**src/rtl/dvi_pkg.sv**
```systemverilog
// Shared definitions for the DVI encoder: default colour depth, the four TMDS
// control symbols (blanking words) and small helpers used by every channel.
package dvi_pkg;

  localparam int COLOR_BITS_DEFAULT = 4;

  localparam logic [9:0] CTRL_00 = 10'b1101010100;
  localparam logic [9:0] CTRL_01 = 10'b0010101011;
  localparam logic [9:0] CTRL_10 = 10'b0101010100;
  localparam logic [9:0] CTRL_11 = 10'b1010101011;

  function automatic logic [9:0] ctrl_symbol(input logic [1:0] c);
    case (c)
      2'b00:   return CTRL_00;
      2'b01:   return CTRL_01;
      2'b10:   return CTRL_10;
      default: return CTRL_11;
    endcase
  endfunction

  function automatic logic [3:0] ones8(input logic [7:0] v);
    logic [3:0] n;
    n = '0;
    for (int i = 0; i < 8; i++) begin
      n = n + {3'b000, v[i]};
    end
    return n;
  endfunction

endpackage

```
**src/rtl/tmds_channel.sv**
```systemverilog
// One TMDS channel: stage 1 builds the transition-minimised word, stage 2 picks
// DC-balancing inversion or a control symbol. Two-clock latency, no stalls.
module tmds_channel
  import dvi_pkg::*;
(
  input  logic       clk,
  input  logic       reset,
  input  logic [7:0] d,
  input  logic [1:0] c,
  input  logic       de,
  output logic [9:0] q
);

  logic [3:0]        d_ones;
  logic              use_xnor;
  logic [8:0]        qm_d, qm_q;
  logic [3:0]        n1_d, n1_q;
  logic              de_q;
  logic [1:0]        c_q;
  logic signed [5:0] diff;
  logic signed [5:0] cnt_d, cnt_q;
  logic [9:0]        q_d, q_q;

  always_comb begin
    d_ones   = ones8(d);
    use_xnor = (d_ones > 4'd4) || ((d_ones == 4'd4) && !d[0]);
    qm_d     = '0;
    qm_d[0]  = d[0];
    for (int i = 1; i < 8; i++) begin
      qm_d[i] = qm_d[i-1] ^ d[i] ^ use_xnor;
    end
    qm_d[8]  = ~use_xnor;
    n1_d     = ones8(qm_d[7:0]);
  end

  always_ff @(posedge clk or posedge reset) begin
    if (reset) begin
      qm_q <= '0;
      n1_q <= '0;
      de_q <= 1'b0;
      c_q  <= 2'b00;
    end else begin
      qm_q <= qm_d;
      n1_q <= n1_d;
      de_q <= de;
      c_q  <= c;
    end
  end

  // diff is N1 - N0 of q_m[7:0], i.e. 2*N1 - 8
  always_comb begin
    diff  = $signed({1'b0, n1_q, 1'b0}) - 6'sd8;
    q_d   = ctrl_symbol(c_q);
    cnt_d = '0;
    if (de_q) begin
      if ((cnt_q == 6'sd0) || (n1_q == 4'd4)) begin
        q_d   = {~qm_q[8], qm_q[8], qm_q[8] ? qm_q[7:0] : ~qm_q[7:0]};
        cnt_d = qm_q[8] ? (cnt_q + diff) : (cnt_q - diff);
      end else if (((cnt_q > 6'sd0) && (n1_q > 4'd4)) ||
                   ((cnt_q < 6'sd0) && (n1_q < 4'd4))) begin
        q_d   = {1'b1, qm_q[8], ~qm_q[7:0]};
        cnt_d = cnt_q + (qm_q[8] ? 6'sd2 : 6'sd0) - diff;
      end else begin
        q_d   = {1'b0, qm_q[8], qm_q[7:0]};
        cnt_d = cnt_q - (qm_q[8] ? 6'sd0 : 6'sd2) + diff;
      end
    end
  end

  always_ff @(posedge clk or posedge reset) begin
    if (reset) begin
      q_q   <= CTRL_00;
      cnt_q <= '0;
    end else begin
      q_q   <= q_d;
      cnt_q <= cnt_d;
    end
  end

  assign q = q_q;

endmodule

```
**src/rtl/dvi_encoder.sv**
```systemverilog
// DVI encoder: expands VGA colour to 8 bits and TMDS-encodes three channels in
// lockstep, two clocks from input to 10-bit symbols; sync rides on blue.
module dvi_encoder
  import dvi_pkg::*;
#(
  parameter int COLOR_BITS = COLOR_BITS_DEFAULT
) (
  input  logic                  clk,
  input  logic                  reset,
  input  logic [COLOR_BITS-1:0] vga_r,
  input  logic [COLOR_BITS-1:0] vga_g,
  input  logic [COLOR_BITS-1:0] vga_b,
  input  logic                  vga_hs,
  input  logic                  vga_vs,
  input  logic                  vga_de,
  output logic [9:0]            tmds_r,
  output logic [9:0]            tmds_g,
  output logic [9:0]            tmds_b
);

  logic [7:0] r8, g8, b8;

  // Replicate each component MSB-first so full scale maps to 0xFF
  for (genvar i = 0; i < 8; i++) begin : g_expand
    localparam int SRC = COLOR_BITS - 1 - (i % COLOR_BITS);
    assign r8[7-i] = vga_r[SRC];
    assign g8[7-i] = vga_g[SRC];
    assign b8[7-i] = vga_b[SRC];
  end

  tmds_channel u_red (
    .clk   (clk),
    .reset (reset),
    .d     (r8),
    .c     (2'b00),
    .de    (vga_de),
    .q     (tmds_r)
  );

  tmds_channel u_green (
    .clk   (clk),
    .reset (reset),
    .d     (g8),
    .c     (2'b00),
    .de    (vga_de),
    .q     (tmds_g)
  );

  tmds_channel u_blue (
    .clk   (clk),
    .reset (reset),
    .d     (b8),
    .c     ({vga_vs, vga_hs}),
    .de    (vga_de),
    .q     (tmds_b)
  );

endmodule

```
**config.mk**
```make
export PLATFORM = ihp-sg13g2
export DESIGN_NAME = dvi_encoder
export DESIGN_NICKNAME = d
export VERILOG_FILES = /design/src/rtl/dvi_pkg.sv /design/src/rtl/tmds_channel.sv /design/src/rtl/dvi_encoder.sv
export SDC_FILE = /design/constraint.sdc
export NUM_CORES = 1
export LEC_CHECK = 0
export ABC_AREA = 1
export BUFFER_PORTS_ARGS = -buffer_cell sg13g2_buf_2
export CAP_MARGIN = 20
export CORE_MARGIN = 22
export CORE_UTILIZATION = 50
export DETAILED_ROUTE_END_ITERATION = 8
export PLACE_DENSITY = 0.78
export SLEW_MARGIN = 20
export SYNTH_ARGS = -nofsm -noshare
export SYNTH_HDL_FRONTEND = slang
export SYNTH_HIERARCHICAL = 1
export SYNTH_SLANG_ARGS = --single-unit
```
**constraint.sdc**
```tcl
create_clock -name clk -period 3.4 [get_ports clk]
set_input_delay 1.02 -clock clk [delete_from_list [all_inputs] [get_ports clk]]
set_output_delay 1.02 -clock clk [all_outputs]
set_load 0.05 [all_outputs]
```
==> results.ini, run 1 <==
[status]
outcome = complete, but fails checks
violations = max-fanout violations

[synthesis]
synthDistinctLibCells = 24
yosys_warnings = 6
synth_ff_type = dfrbpq_1
synthCells = 798
synth_area_leaders = dfrbpq_1, xnor2_1, nand2_1
syn_area_per_cell_sq_um = 13.71
synth_top_cell_by_area = dfrbpq_1
ys_seq_area_frac = 0.4165
syn_area_sq_mm = 0.01094
ys_top_cells_by_count = inv_1, nand2_1, dfrbpq_1
synth_top_area_frac = 0.4165
yosysMostFrequentCell = inv_1
ys_seq_elements = 93

[timing]
fanout_violations = 1
max-slew-margin-rel = 0.9035
hold_viol = 0
tightestPinTransition_ns = 0.2420
finalSetupTns_ns = 0
fmax_mhz = 346.9
holdWs_ns = 0.2791
fin_crit_sh = 0.8478
finClkSkew_ns = 0.01327
setup_viol = 0
rsz0062_at_grt = false
drv_slew = 0
min_period_ns = 2.882

[finish]
fin_nets = 903
drive_gt1_frac = 0.09808
final_cells = 887
nFillCells = 1161
area_growth_pct = 12.34
diodes = 0

[die]
num_io_pins = 47
taps = 0
start_util = 0.5168
row_count = 38
core_sq_mm = 0.02117
die_y_um = 191.9
dieArea_sq_mm = 0.03683
die_x_um = 191.9

[setup_path]
cp.required_ns = 3.57
crit_top_cell = nand2_1
reg2reg_slack_ns = 1.78
cp_num_buf_inv = 2
end_kind = register
critPathTopFamily = simple AND/OR/NAND/NOR gates
max_stage_delay_ns = 0.15
crit_slowest_cell = nand3_1
critPathArrivalTime_ns = 3.06
startpoint_type = input pin
worstPathMaxFanout = 7
critPathKind = input pin to register

[route]
metal4_length_um = 313
drc = 0
metal3_wirelength_um = 7339
wl_per_cell_um = 18.76
ant_nets = 0
viasPerCell = 5.531
drt_iter0_drc = 166
wirelength_um = 16640
vias = 4906
drt-metal2-wl_um = 8989
firstDrtPassIters = 4

[clocking]
clk_path_buf_depth = 2
cts_setup_buffers = 0
worstSkewPairLatency_ns = 0.30
numCtsBuffers = 17
cts_num_sinks = 93
cts_tree = done
cts_max_level = 4
clk_pin_slew_ns = 0.03
ctsResizeCount = 0
cts-root-buf = buf_8
cts_hold_buf = 0

[power_and_ir_drop]
p_int_mw = 3.838
p_sw_mw = 2.209
power.leakage_nw = 624.0
switching_share = 0.3653
pwr-share-clk = 0.169
seq_power_share = 0.356
power_mw = 6.048
powerDensity_mw_per_mm2 = 492.2
combPwrFrac = 0.475
ir_drop_mv = 5.914

[place]
place_congestion = 0.5114
port_buffers = 46
place_hpwl_um = 13170
placed_cells = 867

[grt]
grt_max_degree = 17
overflow = 0
antenna_found_initial = 0
grtUsageTotal = 0.06241
grt_pass1_wl_um = 27380
grt_pass1_vias = 4883

[min_path]
hp-class = register to register

[flow_run]
max-cap-violations = 0

==> power groups by stage <==
stage	combinational (mW)	clock [mW]	sequential (mW)
floorplan	2.16	0	2.27
global placement	2.80	0	2.16
detailed placement	2.83	0	2.17
CTS	2.87	1.04	2.16
global route	3.19	1.08	2.18
finish	2.87	1.02	2.15
==> sequential cells by signal, summed over array words and instances (netlist names), 5 cells and up <==
signal         flops
u_blue/qm_q        9
u_red/qm_q         9
u_blue/q          10
u_red/q           10
u_green/q         10
u_green/qm_q       9
u_red/cnt_q        5
u_blue/cnt_q       5
u_green/cnt_q      5
==> through the flow <==
step,instance area (sq um),setup slack [ns],utilization
2_1_floorplan,10960,0.6606,-
3_3_place_gp,11520,0.2964,0.5444
3_5_place_dp,11520,0.2316,0.5444
4_1_cts,12290,0.5378,0.5806
5_1_grt,12290,0.2208,0.5806
6_report,12290,0.5176,0.5806
==> metal layers <==
| layer | vias to the layer above | share of wire | track usage |
|---|---|---|---|
| Metal3 | 48 | 0.44 | 0.1002 |
| Metal2 | 2077 | 0.54 | 0.1546 |
| Metal1 | 2781 | - | - |
| Metal4 | 0 | 0.019 | 0.0009794 |
| Metal5 | - | 0 | 0 |
==> layout make-up <==
cell class | instances | area [sq um] | share of cell area
Sequential cell | 93 | 4556 | 0.3707
Clock inverter | 3 | 16.33 | 0.001329
Clock buffer | 17 | 749.3 | 0.06098
Tie cell | 4 | 29.03 | 0.002362
Timing Repair Buffer | 72 | 606.0 | 0.04931
Multi-Input combinational cell | 566 | 5608 | 0.4564
Inverter | 132 | 723.9 | 0.05891
==> layout by cell type (no fill, tap or decap) <==
cell	n
nand4_1	7
nand3_1	55
tielo	4
or2_1	4
xnor2_1	83
xor2_1	36
nor3_1	14
dfrbpq_1	93
and2_1	3
o21ai_1	53
nand2b_1	33
a21oi_1	53
nand2_2	15
buf_8	1
nand3b_1	4
nand2_1	122
a221oi_1	12
nor2b_2	3
nor2_1	61
a21oi_2	3
buf_16	16
inv_2	3
buf_2	46
buf_1	26
inv_1	132
and3_1	3
nor2b_1	2
==> logic make-up (layout without fill, tap and decap cells) <==
family	Yosys count	count (layout)	share of synthesized area
DFF	93	93	0.4165
xor gates and xnor gates	119	119	0.1579
buffers and inverters	138	224	0.07016
AOI/OAI and AO/OA	121	121	0.1078
other	1	4	0.0006635
and+or+nand+nor	326	326	0.2470
==> final timing paths <==
path,cells past startpoint,endpoint,from
max,25,u_red/n1_q[2],vga_r[0]
min,1,u_green/q[9],u_green/c_q[1]
max reg2reg,13,u_red/cnt_q[5],u_red/qm_q[8]
min reg2reg,1,u_green/q[9],u_green/c_q[1]
max in group asynchronous,4,u_green/qm_q[2],reset
min in group asynchronous,2,u_blue/n1_q[1],reset
Power figures use the tool's default switching activity.
==> run 2, diff against run 1 <==
ABC_AREA = 0   (was 1)
PLACE_DENSITY = 0.8   (was 0.78)
clock period = 2.5 ns   (was 3.4 ns; I/O delays follow)
==> run 2 against run 1 <==
  * The run still ends with max-fanout violations unresolved
  * First-iteration DRC count increased by 130%
  * Highest routed layer is now Metal5
  * Clock skew decreased by 0.0011 ns
  * Area after synthesis is 24% higher
  * Sequential share of layout area shrank 7.2 points
  * Sequential cell count unchanged
  * Combinational power rose by 39%
  * Clock-buffer cell count stayed put
  * Cell area is 24% higher
  * Setup slack lost 0.39 ns
  * Largest power group unchanged
  * Via count increased by 43%
  * Sequential power rose by 38%
==> results.ini, run 2 <==
[finish]
final_common_cell = buf_1
final_core_util = 0.5708  ; -0.009758
area_growth_pct = 12.51
final_cells = 1117  ; +26%
diodes = 0  ; unchanged
mostFrequentLayoutCells = buf_1, xnor2_1, dfrbpq_1
drive_gt1_frac = 0.07878  ; -0.01930
fin_nets = 1133  ; +25%

[clocking]
cts_max_level = 4  ; unchanged
cts_tree = done
numCtsBuffers = 17  ; unchanged
clk_pin_slew_ns = 0.03  ; about the same
cts_num_sinks = 93  ; unchanged
worstSkewPairLatency_ns = 0.30  ; about the same
clk_path_buf_depth = 2  ; unchanged
cts-root-buf = buf_8

[power_and_ir_drop]
powerDensity_mw_per_mm2 = 546.0  ; +11%
power.leakage_nw = 802.9  ; +29%
ir_drop_mv = 14.42  ; +140%
power_mw = 8.341  ; +38%

[setup_path]
startpoint_type = input pin
critPathKind = input pin to register
crit_slowest_cell = xnor2_1
critPathArrivalTime_ns = 2.54  ; -0.52 ns
cp_cell_sequence = buf_2 > xnor2_1 > xnor2_1 > mux2_1 > a22oi_1 > buf_1 > a21oi_1 > a221oi_1 > nand4_1 > buf_2 > nor3_1 > nor4_2
cp.required_ns = 2.67  ; -0.90 ns
reg2reg_depth = 11  ; -2
worstPathMaxFanout = 7  ; unchanged
max_stage_delay_ns = 0.32  ; +0.17 ns
end_kind = register

[route]
firstDrtPassIters = 4  ; unchanged
vias = 7003  ; +43%
ant_nets = 0  ; unchanged
drc = 0  ; unchanged
wirelength_um = 23230  ; +40%
wl_per_cell_um = 20.80  ; +11%
viasPerCell = 6.269  ; +13%
drt_iter0_drc = 389  ; +130%

[status]
outcome = complete, but fails checks
violations = max-fanout violations

[die]
num_io_pins = 47  ; unchanged
start_util = 0.5074  ; -0.009445
die_x_um = 208.8  ; +8.8%
row_count = 43  ; +13%
dieArea_sq_mm = 0.04359  ; +18%
core_sq_mm = 0.02676  ; +26%
die_y_um = 208.8  ; +8.8%
taps = 0  ; unchanged

[timing]
finalSetupTns_ns = 0  ; unchanged
rsz0062_at_grt = false
fmax_mhz = 421.5
finClkSkew_ns = 0.01218  ; -0.001090 ns
setup_viol = 0  ; unchanged
fin_crit_sh = 0.9491
max-slew-margin-rel = 0.8469  ; -0.05657
tightestPinTransition_ns = 0.3838  ; +0.1418 ns
hold_viol = 0  ; unchanged
drv_slew = 0  ; unchanged
fin_ws_ns = 0.1272  ; -0.3904 ns
min_period_ns = 2.373
fanout_violations = 1  ; unchanged

[synthesis]
synth_top_area_frac = 0.3356  ; -0.08089
ys_top_cells_by_count = xnor2_1, dfrbpq_1, a21oi_1
syn_area_per_cell_sq_um = 14.13  ; +3.1%
yosysMostFrequentCell = xnor2_1
ys_seq_area_frac = 0.3356  ; -0.08089
synth_top_cell_by_area = dfrbpq_1
yosys_warnings = 6  ; unchanged
syn_area_sq_mm = 0.01358  ; +24%
synthDistinctLibCells = 32  ; +33%
synth_ff_type = dfrbpq_1
synth_area_leaders = dfrbpq_1, xnor2_1, a21oi_1
ys_seq_elements = 93  ; unchanged
synthCells = 961  ; +20%

[grt]
antenna_found_initial = 0  ; unchanged
grt_pass1_vias = 6590  ; +35%
grt_pass1_wl_um = 38470  ; +40%
grtUsageTotal = 0.07209  ; +0.009684
grt_max_degree = 17  ; unchanged
overflow = 0  ; unchanged

[place]
place_congestion = 0.4874  ; -4.7%
port_buffers = 46  ; unchanged
place_hpwl_um = 17690  ; +34%
placed_cells = 1096  ; +26%
place_ws_ns = -0.1478  ; -0.3794 ns

[min_path]
hp-class = register to register
hold_path_depth = 1  ; unchanged

[flow_run]
max-cap-violations = 0  ; unchanged

[run 2: changes by cell type after synthesis, sizes merged, moves of 25 or more]
| cell | delta |
|---|---|
| a21o | +30 |
| a22oi | +35 |
| and2 | +48 |
| buf | +56 |
| inv | -71 |
| mux2 | +28 |
| nand2 | -80 |
| nand3 | -25 |
| nor3 | +30 |
| xnor2 | +35 |
[run 2: layout make-up]
cell class | count | area (sq um)
clock buffer | 17 | 749.3
clock inverter | 3 | 16.33
fill | 1484 | 11490
inverter | 61 | 332.0
multi-input combinational | 744 | 8041
sequential | 93 | 4556
tie | 4 | 29.03
timing repair buffer | 195 | 1551
[run 2: path summary, 6_finish.rpt]
| kind | startpoint | end | slack, ns |
|---|---|---|---|
| setup / recovery | vga_b[3] | u_blue/n1_q[2] | 0.13 |
| max in group asynchronous | reset | u_blue/c_q[0] | 1.22 |
| hold reg to reg | u_green/de_q | u_green/cnt_q[2] | 0.30 |
| setup reg to reg | u_red/n1_q[0] | u_red/cnt_q[4] | 0.76 |
| hold / removal | u_green/de_q | u_green/cnt_q[2] | 0.30 |
| min in group asynchronous | reset | u_blue/cnt_q[1] | 0.75 |
[run 2: critical path, delay by kind of cell]
kind	cells	cell delay [ns]
compound gates	3	0.39
buf+inv	3	0.37
mux	1	0.26
xor+xnor	2	0.43
simple gates	3	0.34
[run 2: kinds of logic after synthesis]
logic type / after synthesis / share of synthesized area
buffers and inverters: 123 / 0.07244
flip-flops: 93 / 0.3356
multiplexers: 28 / 0.03742
XOR/XNOR: 139 / 0.1486
AND/OR/NAND/NOR: 343 / 0.2268
AO/OA/AOI/OAI: 234 / 0.1786
other: 1 / 0.0005346
[run 2: stage by stage]
| step | cell area, sq um | hold WS, ns |
|---|---|---|
| CTS | 15260 | 0.2992 |
| global placement | 14490 | 0.2849 |
| detailed placement | 14490 | 0.2943 |
| finish | 15280 | 0.2979 |
| floorplan | 13730 | 0.3044 |
| global route | 15280 | 0.3182 |
[run 2: what timing repair did]
item | in CTS | in global routing
gates resized for setup | 0 | 1
hold endpoints to repair | 0 | 0
setup endpoints to repair | 0 | 2
hold buffers | 0 | 0
setup buffers | 0 | 1
[run 2: layer usage]
layer	track usage	part of all wire	vias up	routed length (um)
Metal2	0.2001	0.57	3098	13260
Metal3	0.09975	0.39	193	9091
Metal1	-	-	3708	-
Metal4	0	0.037	4	867
Metal5	0	0.00026	-	6
[run 2: power by group]
part	internal [mW]	switching (mW)
clock network	0.960	0.442
logic	1.65	2.33
registers	2.73	0.232
total	5.34	3.00
==> run 3, diff against run 2 <==
GPL_TIMING_DRIVEN = 0   (was default)
==> run 3 against run 2 <==
  * The run still ends with max-fanout violations unresolved
  * Die area is the same
  * Non-clock buffer count rose by 54
  * Combinational power up 6.8%
  * Maximum frequency down 2.4%
  * Via count grew 7.2%
  * Sequential cell count unchanged
  * First-iteration DRC count up 29%
  * Worst hold slack gained 0.035 ns
  * Clock power hardly changed
  * Clock skew decreased by 0.0045 ns
  * Cell area is 5.3% higher
  * Critical path type unchanged
  * Largest cell class unchanged
==> results.ini, run 3 (synthesis gave the netlist of run 2 again) <==
[timing]
setup_viol = 0  ; unchanged
max-slew-margin-rel = 0.8288  ; -0.01816
finClkSkew_ns = 0.007646  ; -0.004536 ns
fin_crit_sh = 0.9727  ; +0.02355
drv_slew = 0  ; unchanged
min_period_ns = 2.432  ; +0.05888 ns
fanout_violations = 1  ; unchanged
fin_ws_ns = 0.06836  ; -0.05888 ns
tightestPinTransition_ns = 0.4293  ; +0.04553 ns
fmax_mhz = 411.2  ; -2.4%
rsz0062_at_grt = true
hold_viol = 0  ; unchanged

[die]
num_io_pins = 47  ; unchanged
row_count = 43  ; unchanged
start_util = 0.5074  ; unchanged
die_x_um = 208.8  ; unchanged
core_sq_mm = 0.02676  ; unchanged
taps = 0  ; unchanged
dieArea_sq_mm = 0.04359  ; unchanged
die_y_um = 208.8  ; unchanged

[clocking]
cts_num_sinks = 93  ; unchanged
cts_tree = done
clk_pin_slew_ns = 0.03  ; about the same
worstSkewPairLatency_ns = 0.30  ; about the same
cts-root-buf = buf_8
cts_hold_buf = 0  ; unchanged
numCtsBuffers = 17  ; unchanged
clk_path_buf_depth = 2  ; unchanged
cts_max_level = 4  ; unchanged

[place]
placed_cells = 1073  ; -2.1%
place_ws_ns = -0.6923  ; -0.5446 ns
place_hpwl_um = 18640  ; +5.4%
port_buffers = 40  ; -13%
place_congestion = 0.4793  ; -1.7%

[grt]
antenna_found_initial = 0  ; unchanged
overflow = 0  ; unchanged
grt_pass1_vias = 7145  ; +8.4%
grt_max_degree = 17  ; unchanged
grt_pass1_wl_um = 43220  ; +12%
grtUsageTotal = 0.08144  ; +0.009354

[route]
drc = 0  ; unchanged
metal4_length_um = 1759  ; +100%
wl_per_cell_um = 22.21  ; +6.8%
vias = 7505  ; +7.2%
metal3_wirelength_um = 10100  ; +11%
firstDrtPassIters = 5  ; +1
ant_nets = 0  ; unchanged
drt_iter0_drc = 503  ; +29%
wirelength_um = 26010  ; +12%
drt-metal2-wl_um = 14140  ; +6.6%
viasPerCell = 6.409  ; +2.2%

[finish]
fin_nets = 1187  ; +4.8%
nFillCells = 1414  ; -4.7%
area_growth_pct = 18.47
final_core_util = 0.6011  ; +0.03024
final_cells = 1171  ; +4.8%
diodes = 0  ; unchanged
final_common_cell = buf_1
mostFrequentLayoutCells = buf_1, xnor2_1, dfrbpq_1
drive_gt1_frac = 0.1033  ; +0.02455

[setup_path]
worstPathMaxFanout = 8  ; +1
max_stage_delay_ns = 0.18  ; -0.14 ns
crit_slowest_cell = xnor2_1
critPathArrivalTime_ns = 2.61  ; +0.07 ns
cp.required_ns = 2.68  ; about the same
reg2reg_slack_ns = 0.49  ; -0.27 ns
end_kind = register
crit_top_cell = buf_2
critPathKind = input pin to register
cp_cell_sequence = buf_2 > buf_4 > xnor2_1 > xnor2_1 > buf_2 > buf_1 > mux2_1 > a221oi_1 > buf_2 > a21oi_2 > a22oi_1 > nand4_1 > buf_4 > a221oi_1 > nor4_2
startpoint_type = input pin

[power_and_ir_drop]
power_mw = 8.523  ; +2.2%
powerDensity_mw_per_mm2 = 529.9  ; -3.0%
power.leakage_nw = 771.7  ; -3.9%
ir_drop_mv = 20.62  ; +43%

[min_path]
hp-class = register to register

[flow_run]
max-cap-violations = 0  ; unchanged

[status]
outcome = complete, but fails checks
violations = max-fanout violations

==> run 3: cell count changes in the layout (fill, tap and decap cells not counted), moves of 2 or more <==
cell / delta
nor4_2: +2
buf_4: +8
nor4_1: -2
buf_8: +5
buf_16: +6
buf_2: +9
buf_1: +26
==> run 3: worst max-delay path, delay by kind of cell <==
family	cells	cell delay [ns]
buffers and inverters	6	0.66
AOI/OAI and AO/OA	4	0.51
xor gates and xnor gates	2	0.31
and+or+nand+nor	2	0.20
muxes	1	0.18
==> run 3: layer usage <==
layer	up-vias	global-route usage	part of all wire
Metal1	3817	-	-
Metal2	3355	0.2230	0.54
Metal3	333	0.1119	0.39
Metal4	0	0.004020	0.068
Metal5	-	0	0
==> run 3: metrics by stage <==
stage	TNS, ns	hold slack [ns]	area, sq um
after floorplan	-0.3253	0.3044	13730
after global placement	-4.688	0.3277	14090
after detailed placement	-8.660	0.3232	14590
final	0	0.3333	16080
after global routing	-0.07348	0.3417	16080
after CTS	0	0.3314	15870
==> run 3: cell type report <==
cell class / count / area [sq um] / share of cell area
plain buffers: 62 / 778.4 / 0.04839
clock buffers: 17 / 749.3 / 0.04659
clock inverters: 3 / 16.33 / 0.001015
inverters: 61 / 333.9 / 0.02076
multi-input cells: 744 / 8072 / 0.5019
flip-flops and latches: 93 / 4556 / 0.2832
tie cells: 4 / 29.03 / 0.001805
repair buffers: 187 / 1550 / 0.09633
==> run 3: power by group <==
part	switching [mW]	total, mW	internal [mW]
Combinational	2.49	4.25	1.76
Sequential	0.140	2.86	2.72
Clock	0.448	1.41	0.961
Total	3.07	8.52	5.45
==> run 3: path summary, 6_finish.rpt <==
kind                            startpoint                to  cells past startpoint
min in group asynchronous            reset  u_green/cnt_q[2]                      2
hold / removal               u_blue/c_q[1]       u_blue/q[9]                      2
hold reg to reg              u_blue/c_q[1]       u_blue/q[9]                      2
setup / recovery                  vga_r[3]     u_red/n1_q[2]                     15
setup reg to reg           u_green/n1_q[3]  u_green/cnt_q[3]                     12
max in group asynchronous            reset     u_red/qm_q[3]                      6
==> run 3: repair_timing <==
| item | in CTS | in global routing |
|---|---|---|
| endpoints found under the setup margin | 9 | 9 |
| resized for setup | 3 | 22 |
| setup buffers | 60 | 19 |
| pin swaps | 26 | 25 |
